===== config.mk =====
export PLATFORM = ihp-sg13g2
export DESIGN_NAME = im_loader
export DESIGN_NICKNAME = d
export VERILOG_FILES = /design/src/rtl/im_loader.sv
export SDC_FILE = /design/constraint.sdc
export NUM_CORES = 1
export LEC_CHECK = 0
export ABC_CLOCK_PERIOD_IN_PS = 3400
export BUFFER_PORTS_ARGS = -buffer_cell sg13g2_buf_4
export CORE_UTILIZATION = 55
export CTS_CLUSTER_DIAMETER = 40
export DETAILED_ROUTE_END_ITERATION = 8
export HOLD_SLACK_MARGIN = 0.12
export PLACE_DENSITY = 0.84
export SLEW_MARGIN = 40
export SYNTH_ARGS = -nofsm -noshare
export SYNTH_HDL_FRONTEND = slang
export SYNTH_SLANG_ARGS = --single-unit
export TNS_END_PERCENT = 20

===== constraint.sdc =====
create_clock -name clock -period 3.4 [get_ports clock]
set_clock_uncertainty 0.15 [all_clocks]
set_input_delay 0.68 -clock clock [delete_from_list [all_inputs] [get_ports clock]]
set_output_delay 0.68 -clock clock [all_outputs]
set_load 0.005 [all_outputs]

===== src/rtl/im_loader.sv =====
// Boot-time instruction-memory loader: receives a length-prefixed, checksummed
// byte stream, writes the assembled big-endian words and releases the CPU on success.
module im_loader #(
  parameter logic [31:0] BASE_ADDR = 32'h0000_0000,
  parameter int          MAX_WORDS = 256
) (
  input  logic        clock,
  input  logic        reset,
  input  logic        start,
  input  logic        in_valid,
  input  logic [7:0]  in_data,
  output logic        in_ready,
  output logic        im_we,
  output logic [31:0] im_addr,
  output logic [31:0] im_wdata,
  output logic        cpu_hold,
  output logic        done,
  output logic        error,
  output logic [15:0] words_loaded
);

  typedef enum logic [2:0] {
    S_IDLE, S_LEN_HI, S_LEN_LO, S_DATA, S_WRITE, S_CHECK, S_DONE, S_ERR
  } state_t;

  localparam logic [16:0] MAX_LEN = 17'(MAX_WORDS);

  // Running XOR checksum over the instruction bytes.
  function automatic logic [7:0] csum_update(input logic [7:0] csum, input logic [7:0] data);
    csum_update = csum ^ data;
  endfunction

  state_t      state_q, state_d;
  logic [15:0] len_q, len_d;
  logic [31:0] word_q, word_d;
  logic [1:0]  byte_idx_q, byte_idx_d;
  logic [7:0]  csum_q, csum_d;
  logic [15:0] words_loaded_q, words_loaded_d;
  logic [31:0] im_addr_q, im_addr_d;
  logic [31:0] im_wdata_q, im_wdata_d;
  logic        im_we_q, im_we_d;
  logic        in_ready_q, in_ready_d;
  logic        cpu_hold_q, cpu_hold_d;
  logic        done_q, done_d;
  logic        error_q, error_d;
  logic        byte_fire_s;

  assign byte_fire_s = in_valid && in_ready_q;

  // Next-state and datapath decode; outputs are derived from the next state so they stay registered.
  always_comb begin
    state_d        = state_q;
    len_d          = len_q;
    word_d         = word_q;
    byte_idx_d     = byte_idx_q;
    csum_d         = csum_q;
    words_loaded_d = words_loaded_q;
    im_addr_d      = im_addr_q;
    im_wdata_d     = im_wdata_q;
    im_we_d        = 1'b0;

    case (state_q)
      S_IDLE, S_DONE, S_ERR: begin
        if (start) begin
          state_d        = S_LEN_HI;
          words_loaded_d = 16'd0;
          csum_d         = 8'd0;
          byte_idx_d     = 2'd0;
        end else begin
          state_d = state_q;
        end
      end
      S_LEN_HI: begin
        if (byte_fire_s) begin
          len_d   = {in_data, len_q[7:0]};
          state_d = S_LEN_LO;
        end else begin
          state_d = state_q;
        end
      end
      S_LEN_LO: begin
        if (byte_fire_s) begin
          len_d = {len_q[15:8], in_data};
          if ((len_d == 16'd0) || ({1'b0, len_d} > MAX_LEN)) begin
            state_d = S_ERR;
          end else begin
            state_d = S_DATA;
          end
        end else begin
          state_d = state_q;
        end
      end
      S_DATA: begin
        if (byte_fire_s) begin
          word_d     = {word_q[23:0], in_data};
          csum_d     = csum_update(csum_q, in_data);
          byte_idx_d = byte_idx_q + 2'd1;
          // Fourth byte completes the word; the write address is captured here for the WRITE cycle.
          if (byte_idx_q == 2'd3) begin
            state_d    = S_WRITE;
            im_we_d    = 1'b1;
            im_wdata_d = word_d;
            im_addr_d  = BASE_ADDR + {14'd0, words_loaded_q, 2'b00};
          end else begin
            state_d = state_q;
          end
        end else begin
          state_d = state_q;
        end
      end
      S_WRITE: begin
        words_loaded_d = words_loaded_q + 16'd1;
        if (words_loaded_d == len_q) begin
          state_d = S_CHECK;
        end else begin
          state_d = S_DATA;
        end
      end
      S_CHECK: begin
        if (byte_fire_s) begin
          if (in_data == csum_q) begin
            state_d = S_DONE;
          end else begin
            state_d = S_ERR;
          end
        end else begin
          state_d = state_q;
        end
      end
      default: state_d = S_IDLE;
    endcase

    in_ready_d = (state_d == S_LEN_HI) || (state_d == S_LEN_LO) ||
                 (state_d == S_DATA)   || (state_d == S_CHECK);
    done_d     = (state_d == S_DONE);
    error_d    = (state_d == S_ERR);
    cpu_hold_d = (state_d != S_DONE);
  end

  // State and output registers.
  always_ff @(posedge clock or negedge reset) begin
    if (!reset) begin
      state_q        <= S_IDLE;
      len_q          <= 16'd0;
      word_q         <= 32'd0;
      byte_idx_q     <= 2'd0;
      csum_q         <= 8'd0;
      words_loaded_q <= 16'd0;
      im_addr_q      <= BASE_ADDR;
      im_wdata_q     <= 32'd0;
      im_we_q        <= 1'b0;
      in_ready_q     <= 1'b0;
      cpu_hold_q     <= 1'b1;
      done_q         <= 1'b0;
      error_q        <= 1'b0;
    end else begin
      state_q        <= state_d;
      len_q          <= len_d;
      word_q         <= word_d;
      byte_idx_q     <= byte_idx_d;
      csum_q         <= csum_d;
      words_loaded_q <= words_loaded_d;
      im_addr_q      <= im_addr_d;
      im_wdata_q     <= im_wdata_d;
      im_we_q        <= im_we_d;
      in_ready_q     <= in_ready_d;
      cpu_hold_q     <= cpu_hold_d;
      done_q         <= done_d;
      error_q        <= error_d;
    end
  end

  assign in_ready     = in_ready_q;
  assign im_we        = im_we_q;
  assign im_addr      = im_addr_q;
  assign im_wdata     = im_wdata_q;
  assign cpu_hold     = cpu_hold_q;
  assign done         = done_q;
  assign error        = error_q;
  assign words_loaded = words_loaded_q;

endmodule


## Word-level counts from Yosys, hierarchy flattened

Index checks and enable logic that the tools add are counted.
Widths: inputs -> output; s select.

- Bits in registers: 122
- Input port bits: 12
- Logic and storage cells: 79

- Add/subtract/negate cells: 2
- Order comparisons: 1
- Equal/unequal tests: 19
- Multiplexer cells: 24
- Bitwise gates (word level): 3
- Reduce and logical (&&, ||, !) cells: 16

Operators with widths:

| operator | number |
|---|---|
| $pmux 16 s2 | 2 |
| $mux 16 | 2 |
| $mux 3 | 8 |
| $mux 8 | 3 |
| $eq 3x3->1 const B | 7 |
| $pmux 3 s6 | 1 |
| $add 16x1->16 const B | 1 |
| $eq 16x16->1 | 1 |
| $gt 16x9->1 const B | 1 |
| $logic_not 16->1 | 1 |
| $pmux 8 s2 | 1 |
| $eq 3x2->1 const B | 4 |
| $reduce_and 3->1 | 4 |
| $eq 8x8->1 | 1 |
| $xor 8x8->8 | 1 |
| $eq 3x1->1 const B | 2 |
| $logic_or 1x1->1 | 4 |
| $mux 1 | 4 |
| $mux 2 | 2 |
| $ne 2x2->1 const B | 2 |
| $pmux 2 s2 | 1 |
| $reduce_and 2->1 | 2 |
| $reduce_bool 2->1 | 2 |
| $logic_not 3->1 | 1 |
| 6 further kinds | 7 |

## Logic depth before layout (Yosys ltp)

Gate-level depths: netlist of run 1.

- Word-level depth: 9
- Gate-level depth with buffers: 9

## Worst setup path before layout of run 1

No wires, ideal clock.

- Path type: input port to flip-flop
- Start: input port in_valid
- End: register im_addr_q[17], in the netlist im_addr[17]
- Arrival time: 1.563 ns
- Setup slack: 1.565 ns
- Cell stages on the path: 7
- Cells stage by stage: and3_1 > nand3_1 > buf_2 > nor2_2 > buf_2 > buf_2 > mux2_1

- Cells in the longest elaborated chain, start to end: 2

RTL lines:

| element | line | source |
|---|---|---|
| start: declaration | 10 | `input logic in_valid,` |
| $logic_and 1x1->1 | 48 | `assign byte_fire_s = in_valid && in_ready_q;` |
| $reduce_and 3->1 (no line) | - |  |
| end signal: assignment | 163 | `im_addr_q <= im_addr_d;` |
| end: declaration | 39 | `logic [31:0] im_addr_q, im_addr_d;` |

Every way passes these cells.
A chain may end at the register's enable or synchronous reset.

## Worst setup path in the final report of run 1

- Start: input port in_valid
- End: register im_wdata_q[28], in the netlist im_wdata[28]

- Cells in the longest elaborated chain, start to end: 2

RTL lines:

| element | line | source |
|---|---|---|
| $logic_and 1x1->1 | 48 |  |
| $reduce_and 3->1 (no line) | - |  |
| end signal: assignment | 164 | `im_wdata_q <= im_wdata_d;` |
| end: declaration | 40 | `logic [31:0] im_wdata_q, im_wdata_d;` |

Every way passes these cells.

==> impl_results.md, run 1 <==
* Layout cell share with drive strength beyond 1 at between 10% and 20%
* Largest family of logic cells by synthesized area: multiplexers
* Clk Latency, worst-skew pair at around 0.37 ns
* Dpl hpwl at 14,540 microns
* Cell Count Post-Placement at 635
* Max-Slew Margin vs Limit at between 70 and 80%
* Pleak at ~480 nW
* Area growth syn-to-layout at 24.20%
* Die Area at between 0.03 and 0.04 sq mm
* TritonRoute pass-1 iters at 5
* Area after DPL at 0.01176 sq mm
* Final non-filler cell area at 0.01330 sq mm
* Power Density at around 420 mW/mm^2
* Cts repair resizes at 0
* Non-Filler Instances at just under 700
* Slowest CP cell: buf_1
* Final net count at ~700
* Vias/cell at 6.732
* Final GP Congestion at approximately 0.52
* Fillers at between 700 and 800
* Clk slew on worst S/H paths at ~0.020 ns
* Most Frequent Cell on Critical Path: buf_1
* Total Routing Usage GR at about a tenth
* Status: complete, but fails checks
* CP Data Required Time at 3.49 ns
* First-pass GRT wire length at ~34,000 microns
* CTS sink cnt at ~120
* Cts hold-fix bufs at 0
* Postcts setup bufs at 0
* Tmin final at between 2 and 2.5 ns
* WS Path Type: in2reg
* Critical Path, Cell by Cell: buf_4 -> and3_1 -> nand3_1 -> nor2_2 -> buf_1 -> buf_1 -> mux2_1
* Starting density of the core at 56.52%
* I/O Pins at 97
* Htree depth at 5
* DR vias at around 4,600
* Yosys synthesis warning count at 1
* Synthesized cell area at around 0.011 sq mm
* Drt initial violations at about 380
* Post-synthesis mux area share at 13.56%
* Max-fanout violation count at 1
* Ant diodes at 0
* Final WS setup at between 1 and 1.5 ns
* Post-synthesis simple-gate area fraction at about 13%
* Crit path DAT at approximately 2.2 ns
* Synth Flop Type: dfrbpq_1
* Antenna Nets Post-Route at 0
* Port Buffers at 80
* Setup TNS Final at 0 ns
* VDD IR max at between 7 and 8 mV
* Violated checks: fanout limit
* CTS tree: built
* Number of global-route vias before repair at approximately 4,700
* DRC at 0
* Worst slew pin tran at approximately 0.55 ns
* Critical path launch point: in_valid
* Max Slew Vio Count at 0
* R2r startpoint: words_loaded[2]$_DFFE_PN0P_
* Gr ovfl total at 0
* Core box area at about 0.019 sq mm
* Final WL at between 20,000 and 25,000 microns
* Die height at 174.5 microns
* Post-synthesis compound-gate area fraction at under 10%
* Initial antenna violation count at 0
* Worst min path class: reg2reg
* Place WS at 0.9415 ns
* Syn Inst Count at 550
* Fmax at about 480 MHz
* Critical path capture point type: flip-flop
* Clk root buf: buf_8
* CP peak stage delay at a little under 0.3 ns
* Clock buffer depth at 3
* RSZ-0062 raised after global routing: false
* Syn avg cell area at approximately 20 sq um
* Largest net degree at the start of global routing at 17
* Die width at 174.5 microns
* Final Setup Violations at 0
* Row count at 36
* Max-cap violations at 0
* Worst setup SP type: input pin
* Total CTS buffers at a little under 50
* WHS at about 0.16 ns
* Fin. Hold Viols at 0
* XOR/XNOR Fraction of Synth Area at under 10%
* #FFs+latches synth at between 100 and 150
* WL per Instance at approximately 31 microns
* Final Cycle Share at between 60% and 70%
* Cell variety after synth at 33
* Sequential-to-total area share from yosys stat at between 50% and 60%
* Startpoint of the worst hold path: word_q[11]$_DFFE_PN0P_
* # Taps at 0
* Max Fanout on Critical Path at 8
-- worst max-delay path: cells and delay by family --
kind          cells  cell delay [ns]
mux               1             0.21
simple gates      3             0.68
buf+inv           3             0.63
-- placed cells by master, fill, tap and decap left out, drive strengths merged, types with 8 or more instances in the layout --
| cell | synthesis | layout |
|---|---|---|
| nor3 | 8 | 8 |
| inv | 21 | 27 |
| mux2 | 80 | 80 |
| tielo | 1 | 16 |
| o21ai | 64 | 64 |
| nor2 | 30 | 30 |
| nor4 | 8 | 8 |
| a21oi | 17 | 17 |
| buf | 63 | 182 |
| dfrbpq | 122 | 122 |
| nand2b | 10 | 10 |
| xnor2 | 18 | 18 |
| nand3 | 18 | 18 |
| nand2 | 35 | 35 |
-- registers in the layout, summed over array words and instances, names as in the netlist, 2 cells and up --
name,cells
word_q,24
byte_idx_q,2
im_wdata,32
csum_q,8
state_q,3
len_q,16
im_addr,16
words_loaded,16
-- cells in the mapped netlist (all sizes together) (7+ instances only) --
library cell    n  area, sq um
mux2           80         1452
nor2b           7        63.50
nor3            8        72.58
nand3b          7        88.91
o21ai          64        580.6
nor2           30        221.4
a21oi          17        154.2
nand4           7        76.20
xnor2          18        261.3
inv            21        114.3
nand2          35        254.0
dfrbpq        122         5977
buf            63        600.6
nand2b         10        90.72
nor4            8        108.9
nand3          18        163.3
-- cell type report --
| type | count | area [sq um] | area share, % |
|---|---|---|---|
| multi-input combinational | 343 | 4008 | 30.14 |
| timing repair buffer | 133 | 1546 | 11.63 |
| clock inverter | 6 | 32.66 | 0.2456 |
| tie | 16 | 116.1 | 0.8732 |
| sequential | 122 | 5977 | 44.94 |
| inverter | 21 | 114.3 | 0.8596 |
| clock buffer | 49 | 1504 | 11.31 |
-- through the flow --
stage / power, mW / util (%)
after global placement: 3.501 / 62.09
after CTS: 5.553 / 70.20
after floorplan: 3.231 / -
after detailed placement: 3.561 / 62.09
after global routing: 5.757 / 70.20
final: 5.551 / 70.20
-- per-layer routing --
| layer | global-route usage [%] | vias up | wire length (microns) |
|---|---|---|---|
| Metal1 | - | 2251 | - |
| Metal2 | 26.36 | 2215 | 11650 |
| Metal3 | 13.83 | 177 | 8890 |
| Metal4 | 0.3115 | 2 | 1067 |
| Metal5 | 0 | - | 22 |
-- power breakdown --
part / switching, mW / total (mW) / internal, mW
clock network: 0.547 / 1.94 / 1.40
logic: 0.472 / 0.915 / 0.443
registers: 0.220 / 2.69 / 2.47
-- logic make-up after synthesis --
logic type | Yosys count
flops | 122
compound gates | 94
xor+xnor | 21
buf+inv | 84
other cells | 1
mux | 80
simple gates | 148
-- path summary, 6_finish.rpt --
path	endpoint	slack, ns	depth (start not counted)
setup / recovery	im_wdata[28]$_DFFE_PN0P_	1.30	7
hold / removal	word_q[11]$_DFFE_PN0P_	0.16	2
setup reg to reg	state_q[1]$_DFF_PN0_	1.37	7
hold reg to reg	word_q[11]$_DFFE_PN0P_	0.16	2
max in group asynchronous	im_wdata[12]$_DFFE_PN0P_	1.88	4
min in group asynchronous	words_loaded[5]$_DFFE_PN0P_	0.39	1
Power figures use the tool's default switching activity.
==> run 2: changes to the inputs <==
- ABC_AREA: unset -> 1
- ABC_CLOCK_PERIOD_IN_PS: 3400 -> 2100
- clock period: 3.4 -> 2.1 ns (I/O delays scaled with it)
==> impl_results.md, run 2 <==
* Status: complete, but fails checks
* Violated checks: fanout limit, setup timing
* Syn Inst Count at 611 (+11%)
* Commonest non-fill, non-tap cell in the layout: nand2_1
* Fin. Hold Viols at 0 (unchanged)
* Core box area at 0.01778 sq mm (-6.1%)
* Final WS setup at -0.1337 ns (-1.437 ns)
* DRC at 0 (unchanged)
* Max Slew Vio Count at 0 (unchanged)
* Comb pwr share at 22.3% (+5.8 points)
* Ant diodes at 0 (unchanged)
* DR vias at 4,828 (+3.9%)
* Synth top area cells: dfrbpq_1, nand2_1, o21ai_1
* Internal Dissipation at 6.363 mW (+48%)
* Power Density at 666.2 mW/mm^2 (+60%)
* TritonRoute pass-1 iters at 6 (+1)
* Dpl hpwl at 14,620 microns (+0.55%)
* Sw power at 2.013 mW (+62%)
* Area growth syn-to-layout at 25.98%
* Row count at 35 (-2.8%)
* Final Setup Violations at 6 (+6)
* WL per Instance at 25.41 microns (-19%)
* Clk slew on worst S/H paths at 0.04 ns (+0.02 ns)
* Initial antenna violation count at 0 (unchanged)
* Yosys synthesis warning count at 1 (unchanged)
* Critical path launch point: words_loaded[2]$_DFFE_PN0P_
* Tmin final at around 2.2 ns
* Sw frac at 24.03% (+1.7 points)
* Worst min path class: reg2reg
* Number of global-route vias before repair at 4,676 (-0.043%)
* Final WL at 20,400 microns (-5.7%)
* Final non-filler cell area at 0.01257 sq mm (-5.4%)
* Final GP Congestion at 0.4893 (-5.9%)
* Worst setup SP type: flip-flop
* Clock buffer depth at 3 (unchanged)
* Max-fanout violation count at 1 (unchanged)
* RSZ-0062 raised after global routing: true
* Worst R2R Setup Slack at -0.13 ns (-1.50 ns)
* Vias/cell at 6.012 (-11%)
* Sequential-to-total area share from yosys stat at 59.88% (+4.1 points)
* Final Cycle Share at 106.4%
* Synth Flop Type: dfrbpq_1
* Total CTS buffers at 49 (unchanged)
* Cell variety after synth at 25 (-24%)
* Max Fanout on Critical Path at 3 (-5)
* Worst slew pin tran at 0.3112 ns (-0.2364 ns)
* Max-cap violations at 0 (unchanged)
* Pleak at 427.6 nW (-10%)
* Count leader, synth: nand2_1
* VDD IR max at 6.360 mV (-19%)
* Largest net degree at the start of global routing at 17 (unchanged)
* Total Routing Usage GR at 9.562% (-0.18 points)
* Gr ovfl total at 0 (unchanged)
* Syn avg cell area at 16.34 sq um (-16%)
* I/O Pins at 97 (unchanged)
* First-pass GRT wire length at 31,400 microns (-8.1%)
* WHS at 0.1376 ns (-0.02036 ns)
* Synthesized cell area at 0.009981 sq mm (-6.8%)
* WS Path Type: reg2reg
* Starting density of the core at 56.13% (-0.39 points)
* Post-synth top cells: nand2_1, dfrbpq_1, o21ai_1
* #FFs+latches synth at 122 (unchanged)
* Die Area at 0.02880 sq mm (-5.4%)
* Die height at 169.7 microns (-2.8%)
* Critical path capture point type: flip-flop
* Commonest cells after routing, fill and taps aside: nand2_1, dfrbpq_1, buf_4
* Clk Latency, worst-skew pair at 0.42 ns (+0.05 ns)
* Htree depth at 5 (unchanged)
* Clock share of power at 22.0% (-13 points)
* CP endpoint: state_q[2]$_DFF_PN0_
* Max-Slew Margin vs Limit at 87.59% (+9.4 points)
* Reg power frac at 55.7% (+7.2 points)
* Drt initial violations at 225 (-41%)
* Fmax at 447.7 MHz
* Reg2Reg Depth at 16 (+9)
* Area after DPL at 0.01139 sq mm (-3.2%)
* Fillers at 750 (-4.1%)
* Crit path DAT at 2.39 ns (+0.20 ns)
* Antenna Nets Post-Route at 0 (unchanged)
* Register area at 0.005978 sq mm (about the same)
* Die width at 169.7 microns (-2.8%)
* CTS tree: built
* Layout cell share with drive strength beyond 1 at 19.93% (+0.79 points)
* Multi-input gate area at 0.003257 sq mm (-19%)
* Synth top area share at 59.88% (+4.1 points)
* Synth area leader: dfrbpq_1
* Largest register FFs at 32 (unchanged)
* R2r startpoint: words_loaded[2]$_DFFE_PN0P_
* # Taps at 0 (unchanged)
* Clk root buf: buf_4
* CP Data Required Time at 2.26 ns (-1.23 ns)
* R2R Path End: state_q[2]$_DFF_PN0_
* CTS sink cnt at 122 (unchanged)
* Final net count at 811 (+16%)
* Port Buffers at 80 (unchanged)
[run 2: logic make-up (layout without fill, tap and decap cells)]
| kind of cell | after synthesis | in the layout | share of synthesized area, % |
|---|---|---|---|
| and+or+nand+nor | 223 | 223 | 17.74 |
| xor gates and xnor gates | 20 | 20 | 2.909 |
| muxes | 5 | 5 | 0.9089 |
| buffers and inverters | 123 | 300 | 7.780 |
| other | 1 | 16 | 0.07271 |
| AOI/OAI and AO/OA | 117 | 117 | 10.71 |
| DFF | 122 | 122 | 59.88 |
[run 2: repair_timing]
action / CTS / global route
cloned: 0 / 0
pin swaps: 6 / 13
hold buffers: 8 / 0
hold endpoints to repair: 33 / 0
setup buffers: 4 / 9
resized for setup: 12 / 8
setup endpoints to repair: 6 / 6
[run 2: worst max-delay path, stage by stage, from the launching register on]
cell and delay (ns):
dfrbpq_1 0.18, nand3_1 0.13, nor3_2 0.15, nand4_1 0.11, buf_2 0.11, nor3_2 0.13, buf_1 0.12, nand4_1 0.19
nand2_2 0.09, nand2_1 0.06, nand2_1 0.04, nand3_1 0.10, nor2b_1 0.07, nand3_1 0.10, o21ai_1 0.20, buf_1 0.11
buf_1 0.06
[run 2: area by class of cell]
class / count / share of cell area [%]
multi-input cells: 365 / 25.90
clock buffers: 49 / 6.811
inverters: 77 / 3.333
flip-flops and latches: 122 / 47.55
clock inverters: 6 / 0.2597
repair buffers: 168 / 15.22
tie cells: 16 / 0.9235
[run 2: worst min-delay path by stage]
stage,start,slack [ns],to,depth (start not counted)
2_1_floorplan,word_q[2]$_DFFE_PN0P_,0.12,word_q[10]$_DFFE_PN0P_,2
3_3_place_gp,word_q[7]$_DFFE_PN0P_,0.12,word_q[15]$_DFFE_PN0P_,2
3_5_place_dp,word_q[11]$_DFFE_PN0P_,0.13,word_q[19]$_DFFE_PN0P_,2
4_1_cts,word_q[10]$_DFFE_PN0P_,0.13,word_q[18]$_DFFE_PN0P_,2
5_1_grt,word_q[10]$_DFFE_PN0P_,0.14,word_q[18]$_DFFE_PN0P_,2
6_report,word_q[14]$_DFFE_PN0P_,0.14,word_q[22]$_DFFE_PN0P_,2
[run 2: routing by layer]
| layer | GRT usage (%) | wire, microns |
|---|---|---|
| Metal5 | 0 | 29 |
| Metal4 | 0.2531 | 1139 |
| Metal3 | 13.81 | 8364 |
| Metal2 | 25.52 | 10870 |
[run 2: stage by stage]
| stage | total power [mW] | setup TNS [ns] | worst slack (ns) | util (%) | cells |
|---|---|---|---|---|---|
| after floorplan | 5.580 | -0.03045 | -0.01016 | - | 626 |
| after global placement | 6.327 | 0 | 0.01006 | 64.03 | 727 |
| after detailed placement | 6.453 | -0.8338 | -0.1898 | 64.03 | 727 |
| after CTS | 8.348 | -0.1592 | -0.04287 | 70.15 | 794 |
| after global routing | 8.765 | -1.609 | -0.2847 | 70.71 | 803 |
| final | 8.377 | -0.6984 | -0.1337 | 70.71 | 803 |
[run 2: power by group through the flow]
stage               clock network, mW  registers (mW)  logic, mW
finish                           1.84            4.67       1.87
global route                     1.98            4.72       2.06
CTS                              1.85            4.67       1.84
detailed placement                  0            4.69       1.76
global placement                    0            4.66       1.67
floorplan                           0            4.61      0.970
==> run 3: changes to the inputs <==
- CORE_UTILIZATION: 55 -> 34
- GPL_TIMING_DRIVEN: unset -> 0
- PLACE_DENSITY: 0.84 -> 0.58
==> impl_results.md, run 3 (synthesis results as in run 2) <==
* Status: complete, but fails checks
* Violated checks: fanout limit, setup timing
* Commonest non-fill, non-tap cell in the layout: nand2_1
* Max-fanout violation count at 1 (unchanged)
* Htree depth at 5 (unchanged)
* Die Area at 0.04257 sq mm (+48%)
* CP Data Required Time at 2.19 ns (-0.07 ns)
* Vias/cell at 5.687 (-5.4%)
* Final GP Congestion at 0.5177 (+5.8%)
* Final Cycle Share at 103.5% (-2.8 points)
* Commonest cells after routing, fill and taps aside: nand2_1, dfrbpq_1, o21ai_1
* Fillers at 1,676 (+120%)
* Depth of the worst hold-timing path at 2 (unchanged)
* Worst min path class: reg2reg
* Die height at 206.3 microns (+22%)
* DRC at 0 (unchanged)
* Die width at 206.3 microns (+22%)
* Pleak at 1043 nW (+140%)
* Area growth syn-to-layout at 32.98%
* WL Metal3 at 9819 microns (+17%)
* # Taps at 0 (unchanged)
* Metal4 routed WL at 394 microns (-65%)
* CTS tree: built
* DR vias at 4,675 (-3.2%)
* Critical path capture point type: flip-flop
* Tmin final at 2.174 ns (-0.05940 ns)
* Largest register FFs at 32 (unchanged)
* Worst slew pin tran at 0.4180 ns (+0.1068 ns)
* Worst setup SP type: flip-flop
* Initial antenna violation count at 0 (unchanged)
* Port Buffers at 76 (-5.0%)
* Core box area at 0.02842 sq mm (+60%)
* Finished Core Util at 46.70% (-24 points)
* Clk Latency, worst-skew pair at 0.37 ns (-0.05 ns)
* Final Setup Violations at 5 (-1)
* Layout cell share with drive strength beyond 1 at 18.00% (-1.9 points)
* Sum of buffers and inverters on the critical path at 4 (unchanged)
* Fmax at 459.9 MHz (+2.7%)
* Max-cap violations at 0 (unchanged)
* Total Routing Usage GR at 6.993% (-2.6 points)
* Final net count at 830 (+2.3%)
* Total CTS buffers at 49 (unchanged)
* Number of global-route vias before repair at 4,927 (+5.4%)
* VDD IR max at 10.19 mV (+60%)
* Fin. Hold Viols at 0 (unchanged)
* Critical Path, Cell by Cell: nand3_1 -> buf_4 -> nor3_2 -> nand4_1 -> buf_2 -> nor3_2 -> nand3_1 -> buf_4 -> nor3_2 -> nand3_1 -> nand2_2 -> nand2_2 -> nand2_2 -> nand3_1 -> o21ai_1 -> buf_1 -> a21oi_1
* WS Path Type: reg2reg
* Power Density at 727.5 mW/mm^2 (+9.2%)
* Dpl hpwl at 16,530 microns (+13%)
* Clock buffer depth at 3 (unchanged)
* First-pass GRT wire length at 33,960 microns (+8.1%)
* TritonRoute pass-1 iters at 4 (-2)
* Place WS at -0.4617 ns (-0.2719 ns)
* Largest delay share family, worst path: simple AND/OR/NAND/NOR gates
* Max Fanout on Critical Path at 5 (+2)
* Crit path DAT at 2.26 ns (-0.13 ns)
* Gr ovfl total at 0 (unchanged)
* I/O Pins at 97 (unchanged)
* Setup TNS Final at -0.2619 ns (+0.4365 ns)
* Final non-filler cell area at 0.01327 sq mm (+5.6%)
* WHS at 0.1281 ns (-0.009467 ns)
* Final WL at 21,920 microns (+7.4%)
* Metal2 wire length at 11,710 microns (+7.7%)
* RSZ-0062 raised after global routing: true
* Most Frequent Cell on Critical Path: nand3_1
* WL per Instance at 26.67 microns (+5.0%)
* Slowest CP cell: dfrbpq_2
* Antenna Nets Post-Route at 0 (unchanged)
* Drt initial violations at 239 (+6.2%)
* Row count at 44 (+26%)
* Reg2Reg Depth at 17 (+1)
* CP peak stage delay at 0.18 ns (-0.02 ns)
* Clk root buf: buf_8
* Clk slew on worst S/H paths at 0.02 ns (-0.02 ns)
* CTS sink cnt at 122 (unchanged)
* Ant diodes at 0 (unchanged)
* Max Slew Vio Count at 0 (unchanged)
* Largest net degree at the start of global routing at 17 (unchanged)
* Starting density of the core at 35.12% (-21 points)
* Area after DPL at 0.01151 sq mm (+1.1%)
* Max-Slew Margin vs Limit at 83.33% (-4.3 points)
* Final WS setup at -0.07434 ns (+0.05940 ns)
* Worst path depth at 17 (+1)
run 3: cell types whose count changed in the layout (fill, tap and decap cells not counted), moves of 2 or more:
cell and change:
nor2_1 +4, buf_2 -7, nor2_2 -4, buf_8 +16, buf_16 +16, buf_4 -36
dfrbpq_2 +2, dfrbpq_1 -2, dlygate4sd3_1 -3, buf_1 +33
run 3: worst reg2reg max path: cells and delay by family, from the launching register on:
kind,cells,stage delay [ns]
buffers and inverters,4,0.43
AOI/OAI and AO/OA,2,0.24
and+or+nand+nor,11,1.04
DFF,1,0.18
run 3: metal layers:
| metal | up-vias | part of all wire (%) | global-route usage, % |
|---|---|---|---|
| Metal5 | - | 0 | 0 |
| Metal4 | 0 | 1.8 | 0 |
| Metal3 | 84 | 45 | 11.03 |
| Metal2 | 2141 | 53 | 17.62 |
| Metal1 | 2450 | - | - |
run 3: final cells by class:
type | instances | area (sq um) | share of cell area, %
multi-input combinational | 365 | 3242 | 24.43
tie | 16 | 116.1 | 0.8749
sequential | 122 | 5982 | 45.07
inverter | 77 | 420.9 | 3.172
clock inverter | 6 | 32.66 | 0.2461
buffer | 45 | 333.9 | 2.515
clock buffer | 49 | 1504 | 11.33
timing repair buffer | 142 | 1640 | 12.36
run 3: where the power goes:
part | switching [mW] | total, mW | internal (mW)
registers | 0.313 | 4.68 | 4.36
logic | 0.947 | 1.82 | 0.876
clock network | 0.893 | 3.16 | 2.26
total | 2.15 | 9.66 | 7.50
run 3: per-stage QoR:
step	instances	total power, mW
2_1_floorplan	626	5.580
3_3_place_gp	702	6.389
3_5_place_dp	746	6.510
4_1_cts	822	9.714
5_1_grt	822	10.10
6_report	822	9.656
run 3: worst paths after layout:
path	start	endpoint	slack (ns)
max	words_loaded[2]$_DFFE_PN0P_	in_ready$_DFF_PN0_	-0.07
min	word_q[3]$_DFFE_PN0P_	word_q[11]$_DFFE_PN0P_	0.13
max reg2reg	words_loaded[2]$_DFFE_PN0P_	in_ready$_DFF_PN0_	-0.07
min reg2reg	word_q[3]$_DFFE_PN0P_	word_q[11]$_DFFE_PN0P_	0.13
max in group asynchronous	reset	im_wdata[6]$_DFFE_PN0P_	0.75
min in group asynchronous	reset	words_loaded[2]$_DFFE_PN0P_	0.45
run 3: timing repair:
action	CTS	global route
resized for setup	9	2
hold endpoints to repair	10	0
setup buffers	17	0
pin swaps	9	7
hold buffers	5	0
setup endpoints to repair	6	7
